[config.mk]
export PLATFORM = ihp-sg13g2
export DESIGN_NAME = mux2_stream_arbiter
export DESIGN_NICKNAME = d
export VERILOG_FILES = /design/src/rtl/mux2_arb_pkg.sv /design/src/rtl/rr_pick2.sv /design/src/rtl/mux2_stream_arbiter.sv
export SDC_FILE = /design/constraint.sdc
export NUM_CORES = 1
export LEC_CHECK = 0
export BUFFER_PORTS_ARGS = -buffer_cell sg13g2_buf_2
export CAP_MARGIN = 30
export CORE_AREA = 20 20 105 100
export CTS_BUF_LIST = sg13g2_buf_4 sg13g2_buf_8 sg13g2_buf_16
export CTS_CLUSTER_DIAMETER = 30
export DETAILED_ROUTE_END_ITERATION = 16
export DIE_AREA = 0 0 125 120
export PLACE_DENSITY = 0.62
export SLEW_MARGIN = 0
export SYNTH_ARGS = -nofsm -noshare
export SYNTH_HDL_FRONTEND = slang
export SYNTH_SLANG_ARGS = --single-unit
[constraint.sdc]
create_clock -name clk -period 1.9 [get_ports clk]
set_input_delay 0.095 -clock clk [delete_from_list [all_inputs] [get_ports clk]]
set_output_delay 0.095 -clock clk [all_outputs]
set_load 0.01 [all_outputs]
[src/rtl/mux2_arb_pkg.sv]
// +----------------------------------------------------------------------------+
// | Module  : mux2_arb_pkg                                                     |
// | Brief   : Shared types and limits for the two-stream round-robin arbiter.  |
// | Revision: 1.0                                                              |
// +----------------------------------------------------------------------------+
`default_nettype none

package mux2_arb_pkg;

    typedef enum logic {
        SRC_A = 1'b0,
        SRC_B = 1'b1
    } src_e;

    typedef enum logic [1:0] {
        ST_IDLE   = 2'd0,
        ST_LOCK_A = 2'd1,
        ST_LOCK_B = 2'd2
    } arb_state_e;

    localparam int MAX_BURST_LIMIT = 255;

endpackage

`default_nettype wire

[src/rtl/rr_pick2.sv]
// +----------------------------------------------------------------------------+
// | Module  : rr_pick2                                                         |
// | Brief   : Combinational two-way round-robin pick, no state of its own.     |
// | Revision: 1.0                                                              |
// +----------------------------------------------------------------------------+
`default_nettype none

module rr_pick2
    import mux2_arb_pkg::*;
(
    input  logic i_a_valid,
    input  logic i_b_valid,
    input  logic i_last_grant,
    output logic o_grant,
    output logic o_any_valid
);

    always_comb begin
        o_any_valid = i_a_valid || i_b_valid;
        o_grant     = SRC_A;
        if (i_a_valid && i_b_valid) begin
            // Contested: the side that did not win last time goes first.
            o_grant = (i_last_grant == SRC_B) ? SRC_A : SRC_B;
        end else if (i_b_valid) begin
            o_grant = SRC_B;
        end
    end

endmodule

`default_nettype wire

[src/rtl/mux2_stream_arbiter.sv]
// +----------------------------------------------------------------------------+
// | Module  : mux2_stream_arbiter                                              |
// | Brief   : Burst-locking round-robin arbiter of two streams onto one        |
// |           registered output stage.                                         |
// | Revision: 1.0                                                              |
// +----------------------------------------------------------------------------+
`default_nettype none

module mux2_stream_arbiter
    import mux2_arb_pkg::*;
#(
    parameter int WIDTH     = 8,
    parameter int MAX_BURST = 4
) (
    input  logic             clk,
    input  logic             reset,
    input  logic             a_valid,
    output logic             a_ready,
    input  logic [WIDTH-1:0] a_data,
    input  logic             a_last,
    input  logic             b_valid,
    output logic             b_ready,
    input  logic [WIDTH-1:0] b_data,
    input  logic             b_last,
    output logic             out_valid,
    input  logic             out_ready,
    output logic [WIDTH-1:0] out_data,
    output logic             out_last,
    output logic             out_src,
    output logic             sel
);

    localparam int CW = $clog2(MAX_BURST + 1);

    arb_state_e       r_state;
    arb_state_e       w_state_nxt;
    logic [CW-1:0]    r_beat_cnt;
    logic [CW-1:0]    w_beat_cnt_nxt;
    logic [CW-1:0]    w_cnt_inc;
    logic             r_last_grant;
    logic             w_last_grant_nxt;
    logic             r_sel;

    logic             w_pick_grant;
    logic             w_any_valid;
    logic             w_grant;
    logic             w_grant_act;
    logic             w_load_en;
    logic             w_in_valid;
    logic             w_in_last;
    logic [WIDTH-1:0] w_in_data;
    logic             w_xfer;
    logic             w_cap;
    logic             w_release;

    logic             r_out_valid;
    logic [WIDTH-1:0] r_out_data;
    logic             r_out_last;
    logic             r_out_src;

    rr_pick2 u_rr_pick2 (
        .i_a_valid    (a_valid),
        .i_b_valid    (b_valid),
        .i_last_grant (r_last_grant),
        .o_grant      (w_pick_grant),
        .o_any_valid  (w_any_valid)
    );

    // While locked the other requester is ignored even if it is valid.
    always_comb begin
        w_grant     = w_pick_grant;
        w_grant_act = w_any_valid;
        case (r_state)
            ST_LOCK_A: begin
                w_grant     = SRC_A;
                w_grant_act = 1'b1;
            end
            ST_LOCK_B: begin
                w_grant     = SRC_B;
                w_grant_act = 1'b1;
            end
            default: ;
        endcase
    end

    assign w_load_en  = !r_out_valid || out_ready;
    assign a_ready    = w_load_en && w_grant_act && (w_grant == SRC_A);
    assign b_ready    = w_load_en && w_grant_act && (w_grant == SRC_B);
    assign sel        = w_grant_act ? w_grant : r_sel;

    assign w_in_valid = w_grant ? b_valid : a_valid;
    assign w_in_last  = w_grant ? b_last  : a_last;
    assign w_in_data  = sel ? b_data : a_data;

    assign w_xfer     = w_grant_act && w_load_en && w_in_valid;
    assign w_cnt_inc  = r_beat_cnt + CW'(1);
    assign w_cap      = (w_cnt_inc == CW'(MAX_BURST));
    assign w_release  = w_xfer && (w_in_last || w_cap);

    always_comb begin
        w_state_nxt      = r_state;
        w_beat_cnt_nxt   = r_beat_cnt;
        w_last_grant_nxt = r_last_grant;
        if (w_xfer) begin
            if (w_release) begin
                w_state_nxt      = ST_IDLE;
                w_beat_cnt_nxt   = '0;
                w_last_grant_nxt = w_grant;
            end else begin
                w_state_nxt    = w_grant ? ST_LOCK_B : ST_LOCK_A;
                w_beat_cnt_nxt = w_cnt_inc;
            end
        end
    end

    always_ff @(posedge clk) begin
        if (reset) begin
            r_state      <= ST_IDLE;
            r_beat_cnt   <= '0;
            r_last_grant <= SRC_B;
            r_sel        <= 1'b0;
        end else begin
            r_state      <= w_state_nxt;
            r_beat_cnt   <= w_beat_cnt_nxt;
            r_last_grant <= w_last_grant_nxt;
            r_sel        <= sel;
        end
    end

    // A cap-forced release is flagged downstream as a burst end.
    always_ff @(posedge clk) begin
        if (reset) begin
            r_out_valid <= 1'b0;
            r_out_data  <= '0;
            r_out_last  <= 1'b0;
            r_out_src   <= 1'b0;
        end else if (w_xfer) begin
            r_out_valid <= 1'b1;
            r_out_data  <= w_in_data;
            r_out_last  <= w_in_last || w_cap;
            r_out_src   <= w_grant;
        end else if (out_ready) begin
            r_out_valid <= 1'b0;
        end
    end

    assign out_valid = r_out_valid;
    assign out_data  = r_out_data;
    assign out_last  = r_out_last;
    assign out_src   = r_out_src;

endmodule

`default_nettype wire

# Word-level counts from Yosys, hierarchy flattened
# Cells that the tools add are included.
[word_totals]
latchBits = 0
elab_cells = 40
romBits = 0
n_memories = 0
out_inout_bits = 14
ff_bits = 18
mem_bits_rw = 0
[op_classes]
addsub = 1
div_mod_pow = 0
reduce_logical = 13
n_mux = 14
shift = 0
mul = 0
eq_ne = 3
magnitude_cmp = 0
bitwise_logic = 1
[op_table]
columns = ["operator", "n"]
rows = [
  ["$mux W1", 9],
  ["$mux W8", 1],
  ["$logic_and A1 B1 Y1", 6],
  ["$mux W2", 2],
  ["$add A3 B1 Y3 const B", 1],
  ["$eq A3 B3 Y1 const B", 1],
  ["$logic_or A1 B1 Y1", 3],
  ["$mux W3", 1],
  ["$eq A2 B1 Y1 const B", 1],
  ["$eq A2 B2 Y1 const B", 1],
  ["$pmux W1 S2", 1],
  ["$reduce_and A2 Y1", 1],
  ["$reduce_bool A2 Y1", 1],
  ["$reduce_or A2 Y1", 1],
  ["$logic_not A1 Y1", 1],
  ["$not A1 Y1", 1],
]

# Depth between registers and ports, before layout
# Gate-level depths: netlist of run 1.
[depth]
depth_word = 7
ltp_mapped = 6
depth_no_buf = 5

# By module
# From an unflattened synthesis of run 1, not the netlist that was laid out.
[unflattened]
cells_unflattened = 151
area_unflattened_um2 = 2202.7
[modules_own_cells]
columns = ["module", "seq_area_each_um2", "cells_each", "n_inst", "area_per_inst_um2"]
rows = [
  ["mux2_stream_arbiter", 881.8, 148, 1, 2179.1],
  ["rr_pick2", 0.0, 3, 1, 23.6],
]

# Least setup slack after synthesis of run 1
# OpenSTA, ideal clock, no wires.
[synth_timing]
kind = "flip-flop to flip-flop"
start = "reg r_state[1]"
end = "reg r_out_data[0], in the netlist out_data[0]"
setup_slack_ps = 984
period_less_slack_ps = 916
path_stages_with_launch = 6
t_arrival_ps = 792
path_cell_list = "dfrbpq_1 nor2b_1 a21o_1 buf_4 mux2_1 a21oi_1"
[synth_via]
elab_chain_cells = 5
elab_cells_between_ends = 10
[synth_rtl]
columns = ["element", "line_no", "rtl"]
rows = [
  ["start, declared", "mux2_stream_arbiter.sv:35", "arb_state_e r_state;"],
  ["start signal, assigned", "mux2_stream_arbiter.sv:123", "r_state <= w_state_nxt;"],
  ["$eq A2 B2 Y1 / $eq A2 B1 Y1 (equally long branches)", "mux2_stream_arbiter.sv:73", "case (r_state)"],
  ["$reduce_or A2 Y1 (no source line)", "-", ""],
  ["$mux W1", "mux2_stream_arbiter.sv:73", ""],
  ["$mux W1 (*)", "mux2_stream_arbiter.sv:89", "assign sel = w_grant_act ? w_grant : r_sel;"],
  ["via sel", "mux2_stream_arbiter.sv:30", "output logic sel"],
  ["$mux W8 (*)", "mux2_stream_arbiter.sv:93", "assign w_in_data = sel ? b_data : a_data;"],
  ["end signal, assigned", "mux2_stream_arbiter.sv:139", "r_out_data <= w_in_data;"],
  ["end, declared", "mux2_stream_arbiter.sv:57", "logic [WIDTH-1:0] r_out_data;"],
]
# The timed path passes the listed nets; every way through them passes the cells marked *.
# A chain may end at the register's enable or synchronous reset.

# Worst setup path after layout of run 1
[layout_timing]
start = "reg r_state[1]"
end = "reg r_out_data[5], in the netlist out_data[5]"
[layout_via]
elab_chain_cells = 5
elab_cells_between_ends = 10
[layout_rtl]
columns = ["element", "line_no"]
rows = [
  ["$eq A2 B2 Y1 / $eq A2 B1 Y1 (equally long branches)", "mux2_stream_arbiter.sv:73"],
  ["$reduce_or A2 Y1 (no source line)", "-"],
  ["$mux W1", "mux2_stream_arbiter.sv:73"],
  ["$mux W1 / $logic_and A1 B1 Y1 (equally long branches)", "mux2_stream_arbiter.sv:89, mux2_stream_arbiter.sv:95"],
  ["$mux W8 / $logic_and A1 B1 Y1 (equally long branches)", "mux2_stream_arbiter.sv:93, mux2_stream_arbiter.sv:95"],
]
# Parallel ways exist; a longest one is shown, timed or not.

==> impl_metrics.ini, run 1 <==
[drt]
drt-metal2-wl_um = 1670
metal3WireLength_um = 2100
drtIter0Drc = 39
firstDrtPassIters = 4
route.detailed.drc = 0
via_per_inst = 5.25
ant_nets = 0
metal4_length_um = 31
vias = 977
avgRoutedWirePerCell_um = 20.4
drt-total-wl_um = 3800

[place]
place_congestion = 0.564
port_buffers = 36
dpl_worst_slack_ps = 649
dpl.hpwl_um = 3090

[pwr]
p_clk_share_pct = 21.2
p_comb_share_pct = 16.2
p_leak_nw = 255
internal-power_w = 0.000718
ir_drop_uv = 3190
seq_power_share_pct = 62.6
power_switching_w = 0.000176
powerDensity_mw_per_mm2 = 370
switching_share_pct = 19.7

[timing]
hold_violations = 0
setup_slack_ps = 630
timing.final.crit_share_pct = 66.9
setup_viol = 0
rsz0062_at_grt = false
maxSlewHeadroom_pct = 92.0
worstMarginPinSlew_ps = 201
fin_crit_ps = 1270
drv_fanout = 0
finalMaxSlewViolations = 0
max_freq_mhz = 787
fin_worst_skew_ps = 1.89
tns_ps = 0

[clock_tree]
ctsHoldBuffers = 0
clkLatencyLatePin_ps = 190
cts_setup_buffers = 0
clkTransAtPathRegs_ps = 40
numCtsBuffers = 5
cts-root-buf = buf_4
cts.sink_count = 18
cts_tree = done
ctsResizeCount = 0
cts.htree.levels = 2
clock_path_buffers = 2

[run_status]
status = finished, final reports clean

[critical_path]
cp.required_ps = 1960
crit_arrival_ps = 1330
critPathMaxFanout = 8
reg2reg_slack_ps = 630
worstSetupPathType = flip-flop to flip-flop
cp-end-kind = flip-flop
cp-start-kind = flip-flop

[floorplan]
die_area_mm2 = 0.0150
core_mm2 = 0.00639
rows = 20
die_h_um = 120
start_util_pct = 29.6
io-pin-count = 37
die_w_um = 125
tapCellCount = 0

[synthesis]
synth_area_mm2 = 0.00189
synth_ff_type = dfrbpq_1
yosysUniqueCellTypes = 24
ys_seq_area_share_pct = 46.6
avgSynthCellArea_um2 = 15.1
synthCells = 125
ys_ff_latch = 18
synth_warnings = 1

[global_routing]
grt_usage_pct = 3.74
antenna_found_initial = 0
grt_start_max_net_pins = 9
overflow = 0
grt_pass1_wl_um = 6030
grt_pass1_vias = 1062

[layout]
antenna_cells = 0
drive_above_1_share_pct = 22.6
final_common_cell = buf_2
syn_to_final_growth_pct = 27.7
final_cell_mix = buf_2 (36), a21oi_1 (19), inv_1 (19), dfrbpq_1 (18), tiehi (18)
fin_nets = 209

[run]
maxCapViolCount = 0

[worst_hold_path]
min_path_type = input pin to flip-flop
[power by group through the flow]
stage | sequential, W | clock, W | combinational, W
floorplan | 0.000568 | 0 | 0.0000852
global placement | 0.000566 | 0 | 0.000145
detailed placement | 0.000566 | 0 | 0.000145
CTS | 0.000560 | 0.000198 | 0.000145
global route | 0.000562 | 0.000213 | 0.000160
finish | 0.000560 | 0.000190 | 0.000145
[cells in the mapped netlist, drive strengths merged (2+ instances only)]
library cell | n | share of area [%]
a21oi | 19 | 9.1
dfrbpq | 18 | 47
inv | 17 | 4.9
o21ai | 15 | 7.2
mux2 | 8 | 7.7
nand2 | 8 | 3.1
nor2 | 7 | 2.7
nand2b | 6 | 3.2
a21o | 4 | 2.7
buf | 4 | 2.4
nand3 | 3 | 1.4
nand3b | 3 | 2.0
nor2b | 3 | 1.4
nor3 | 2 | 0.96
or4 | 2 | 1.5
[worst max-delay path: stages, from the launching register on]
cell and delay, ps:
dfrbpq_1 220, nand2b_2 140, o21ai_1 120, nor2_1 170, buf_1 170, buf_1 180, o21ai_1 80, a21oi_1 70
[metrics by stage]
step	instance area [um2]	total power, W	hold slack, ps	utilization (%)	cells
2_1_floorplan	2020	0.000654	148	-	142
3_3_place_gp	2330	0.000711	264	36.5	179
3_5_place_dp	2330	0.000710	263	36.5	179
4_1_cts	2420	0.000904	74.5	37.8	186
5_1_grt	2420	0.000934	78.1	37.8	186
6_report	2420	0.000894	81.2	37.8	186
[kinds of logic after synthesis]
group           Yosys count  synth area share, %
flops                    18                 46.6
other cells               1                0.384
buf+inv                  21                 7.29
simple gates             38                 18.5
mux                       8                 7.67
compound gates           39                 19.6
[layout make-up]
| class | count | area, um2 |
|---|---|---|
| Fill cell | 427 | 3970 |
| Sequential cell | 18 | 882 |
| Multi-Input combinational cell | 85 | 865 |
| Timing Repair Buffer | 41 | 363 |
| Tie cell | 18 | 131 |
| Inverter | 17 | 92.5 |
| Clock buffer | 5 | 72.6 |
| Clock inverter | 2 | 10.9 |
[final timing paths]
kind / depth (start not counted) / end / startpoint
min: 2 / r_state[0] / reset
min reg2reg: 2 / r_beat_cnt[2] / r_beat_cnt[2]
max: 7 / out_data[5] / r_state[1]
max reg2reg: 7 / out_data[5] / r_state[1]
[sequential cells by signal (all words and copies together) (netlist names)]
| name | cells |
|---|---|
| out_valid | 1 |
| out_last | 1 |
| out_data | 8 |
| r_last_grant | 1 |
| r_beat_cnt | 3 |
| r_sel | 1 |
| out_src | 1 |
| r_state | 2 |
[layer usage]
layer   global-route usage [%]  share of wire, %
Metal5                       0                 0
Metal4                       0              0.82
Metal3                    7.39                55
Metal2                    7.51                44
(Power assumes the default switching activity.)
==> run 2, diff against run 1 <==
PLACE_DENSITY = 0.64   (was 0.62)
clock period = 1 ns   (was 1.9 ns; I/O delays follow)
==> impl_metrics.ini, run 2 (synthesis results as in run 1) <==
[drt]
ant_nets = 0
firstDrtPassIters = 4
via_per_inst = 4.87
drtIter0Drc = 49
metal4_length_um = 22
drt-total-wl_um = 4070
vias = 983
metal3WireLength_um = 1760
avgRoutedWirePerCell_um = 20.2
route.detailed.drc = 0
drt-metal2-wl_um = 2290

[clock_tree]
cts.sink_count = 18
cts-root-buf = buf_4
clkLatencyLatePin_ps = 190
clock_path_buffers = 2
clkTransAtPathRegs_ps = 40
cts.htree.levels = 2
numCtsBuffers = 5
cts_tree = done

[timing]
maxSlewHeadroom_pct = 93.0
fin_worst_skew_ps = 5.86
hold_violations = 0
setup_viol = 0
worstMarginPinSlew_ps = 176
timing.final.crit_share_pct = 99.6
fin_crit_ps = 996
drv_fanout = 0
max_freq_mhz = 1000
finalMaxSlewViolations = 0
rsz0062_at_grt = true

[critical_path]
reg2reg_slack_ps = 4
worstSetupPathType = flip-flop to flip-flop
crit_arrival_ps = 1060
r2r_end = out_data[1]
cp.required_ps = 1070
timing.rr.start = r_state[1]
reg2reg_depth = 7
critPathMaxFanout = 8
cp-start-kind = flip-flop
cp-end-kind = flip-flop

[run]
maxCapViolCount = 0

[layout]
instances_no_fill = 202
nFillCells = 433
final_cell_mix = buf_2 (44), a21oi_1 (19), inv_1 (19), tiehi (18), dfrbpq_1 (16)
antenna_cells = 0
drive_above_1_share_pct = 28.7
multi_input_area_um2 = 882
syn_to_final_growth_pct = 36.5
largest_reg_flops = 8
final_common_cell = buf_2
fin_util_pct = 40.5
fin_nets = 225
ff_latch_area_um2 = 885

[floorplan]
die_h_um = 120
core_mm2 = 0.00639
rows = 20
die_area_mm2 = 0.0150
io-pin-count = 37
start_util_pct = 29.6
die_w_um = 125
tapCellCount = 0

[place]
port_buffers = 36
dp.cells = 184
place_congestion = 0.523
dpl.hpwl_um = 3180

[global_routing]
grt_pass1_wl_um = 6140
grt_usage_pct = 3.78
grt_start_max_net_pins = 9
overflow = 0
grt_pass1_vias = 1002
antenna_found_initial = 0

[worst_hold_path]
hp-start = reset
min_delay_worst_endpoint = r_state[1]
min_path_type = input pin to flip-flop
whs_path_depth = 2

[pwr]
ir_drop_uv = 4760
switching_share_pct = 19.9
power_switching_w = 0.000347
seq_power_share_pct = 61.1
powerDensity_mw_per_mm2 = 675
p_clk_share_pct = 20.7
internal-power_w = 0.00140
p_leak_nw = 245
power.total_w = 0.00174
p_comb_share_pct = 18.2

[run_status]
status = finished, final reports clean
[run 2: changes by cell type in the layout (fill, tap and decap cells not counted), moves of 2 or more]
cell / before / now
nor2_1: 7 / 5
dfrbpq_2: 0 / 2
buf_1: 5 / 12
dfrbpq_1: 18 / 16
nor2b_2: 0 / 2
buf_2: 36 / 44
nor2b_1: 3 / 1
nor2_2: 0 / 2
[run 2: stage by stage]
| step | setup TNS [ps] | cell area, um2 | setup WS (ps) | hold WS [ps] |
|---|---|---|---|---|
| after global routing | -776 | 2580 | -79.8 | 32.1 |
| after CTS | -3.56 | 2490 | -3.56 | 31.6 |
| after global placement | -0.371 | 2380 | -0.371 | 233 |
| final | 0 | 2580 | 3.71 | 37.8 |
| after detailed placement | -28.8 | 2380 | -13.3 | 232 |
| after floorplan | 0 | 2020 | 84.3 | 103 |
[run 2: critical path, cell delays in order (launching register included)]
cell      delay [ps]
dfrbpq_2         200
nand2b_2         120
o21ai_1          170
nor2_2            80
buf_2             90
buf_8             80
o21ai_1           90
a21oi_1           50
[run 2: final cells by class]
type | instances | share of cell area, %
Inverter | 17 | 3.58
Tie cell | 18 | 5.06
Clock inverter | 2 | 0.421
Multi-Input combinational cell | 85 | 34.1
Sequential cell | 18 | 34.3
Timing Repair Buffer | 57 | 19.7
Clock buffer | 5 | 2.81
[run 2: per-layer routing]
metal	global-route usage (%)	vias up	part of all wire, %
Metal5	0	-	0
Metal4	0	0	0.54
Metal3	6.21	2	43
Metal2	9.34	410	56
Metal1	-	571	-
[run 2: repair_timing]
action | CTS | global route
hold buffers | 0 | 0
pin swaps | 2 | 7
gates resized for setup | 6 | 7
setup buffers | 1 | 10
endpoints found under the setup margin | 14 | 18
[run 2: worst max path at each step]
stage / slack (ps) / endpoint / start
4_1_cts: -4 / r_beat_cnt[0] / r_state[1]
2_1_floorplan: 80 / out_data[0] / r_state[1]
3_5_place_dp: -10 / out_last / r_state[1]
5_1_grt: -80 / out_data[1] / r_state[1]
3_3_place_gp: -0.4 / r_last_grant / r_state[1]
6_report: 4 / out_data[1] / r_state[1]
[run 2: power groups by stage]
stage	Combinational [W]	Clock (W)	Sequential [W]
2_1_floorplan	0.000162	0	0.00108
3_3_place_gp	0.000285	0	0.00107
3_5_place_dp	0.000287	0	0.00107
4_1_cts	0.000295	0.000374	0.00106
5_1_grt	0.000349	0.000406	0.00107
6_report	0.000317	0.000361	0.00106
==> run 3, diff against run 2 <==
SETUP_SLACK_MARGIN = 0.02   (was unset)
==> impl_metrics.ini, run 3 (synthesis results as in run 1) <==
[clock_tree]
clkLatencyLatePin_ps = 190
cts-root-buf = buf_4
cts.htree.levels = 2
clock_path_buffers = 2
numCtsBuffers = 5
cts_tree = done
cts.sink_count = 18
clkTransAtPathRegs_ps = 40

[critical_path]
cp.required_ps = 1070
worstSetupPathType = flip-flop to flip-flop
cp-start-kind = flip-flop
cp-end-kind = flip-flop
critPathMaxFanout = 5
crit_arrival_ps = 1050

[drt]
drtIter0Drc = 36
avgRoutedWirePerCell_um = 20.5
drt-total-wl_um = 4070
firstDrtPassIters = 4
vias = 997
route.detailed.drc = 0
ant_nets = 0
via_per_inst = 5.01

[timing]
fin_crit_ps = 987
fin_worst_skew_ps = 4.99
max_freq_mhz = 1010
hold_violations = 0
timing.final.crit_share_pct = 98.7
setup_slack_ps = 13.4
tns_ps = 0
finalMaxSlewViolations = 0
rsz0062_at_grt = true
setup_viol = 0
drv_fanout = 0
maxSlewHeadroom_pct = 93.0
worstMarginPinSlew_ps = 174

[floorplan]
die_h_um = 120
die_area_mm2 = 0.0150
start_util_pct = 29.6
core_mm2 = 0.00639
io-pin-count = 37
tapCellCount = 0
die_w_um = 125
rows = 20

[pwr]
p_leak_nw = 247
powerDensity_mw_per_mm2 = 674
ir_drop_uv = 3610

[global_routing]
grt-busiest-layer = Metal2
grt_pass1_vias = 1005
use_metal3_pct = 6.21
use_metal2_pct = 9.82
grt_pass1_wl_um = 6300
use_metal4_pct = 0
grt_usage_pct = 3.89
overflow = 0
antenna_found_initial = 0
grt_start_max_net_pins = 9

[layout]
final_cell_mix = buf_2 (42), inv_1 (19), tiehi (18), a21oi_1 (17), dfrbpq_1 (16)
drive_above_1_share_pct = 30.2
multi_input_area_um2 = 895
syn_to_final_growth_pct = 36.7
fin_util_pct = 40.5
instances_no_fill = 199
nFillCells = 431
ff_latch_area_um2 = 885
final_common_cell = buf_2
fin_nets = 222
largest_reg_flops = 8
antenna_cells = 0

[place]
place_congestion = 0.523
dp.cells = 184
dpl.hpwl_um = 3180
dpl_worst_slack_ps = -13.3
port_buffers = 36

[worst_hold_path]
min_path_type = input pin to flip-flop

[run]
maxCapViolCount = 0

[run_status]
status = finished, final reports clean
[run 3: final cells by class]
class                      count  share of cell area, %
clock buffer                   5                   2.81
clock inverter                 2                  0.421
inverter                      17                   3.58
multi-input combinational     85                   34.6
sequential                    18                   34.2
tie                           18                   5.05
timing repair buffer          54                   19.4
[run 3: critical path, stage by stage (launching register included)]
cell	delay, ps
dfrbpq_2	200
buf_1	70
nand2b_1	40
a21oi_1	100
buf_1	110
or4_1	190
a22oi_1	90
nand2b_1	80
[run 3: final timing paths]
path              depth (start not counted)           from  slack [ps]       endpoint
setup / recovery                          7     r_state[1]          10  r_beat_cnt[1]
hold / removal                            2          reset          40     r_state[0]
setup reg to reg                          7     r_state[1]          10  r_beat_cnt[1]
hold reg to reg                           2  r_beat_cnt[2]         280  r_beat_cnt[2]
[run 3: timing repair]
action	CTS	global route
setup endpoints to repair	17	20
setup buffers	5	4
hold buffers	0	0
resized for setup	8	9
pin swaps	9	9
[run 3: metal layers]
layer	share of wire (%)	vias to the layer above	wire (um)
Metal1	-	565	-
Metal3	44	9	1790
Metal5	0	-	0
Metal2	55	423	2220
Metal4	1.5	0	60
[run 3: report_power, final]
group	total (W)	switching (W)	internal [W]
clock network	0.000359	0.000169	0.000190
registers	0.00106	0.0000221	0.00104
logic	0.000319	0.000153	0.000166
[run 3: stage by stage]
stage / hold slack (ps) / total power, W / area (um2)
floorplan: 103 / 0.00124 / 2020
global placement: 233 / 0.00136 / 2380
detailed placement: 232 / 0.00136 / 2380
CTS: 31.8 / 0.00174 / 2520
global route: 45.0 / 0.00183 / 2590
finish: 42.1 / 0.00174 / 2590
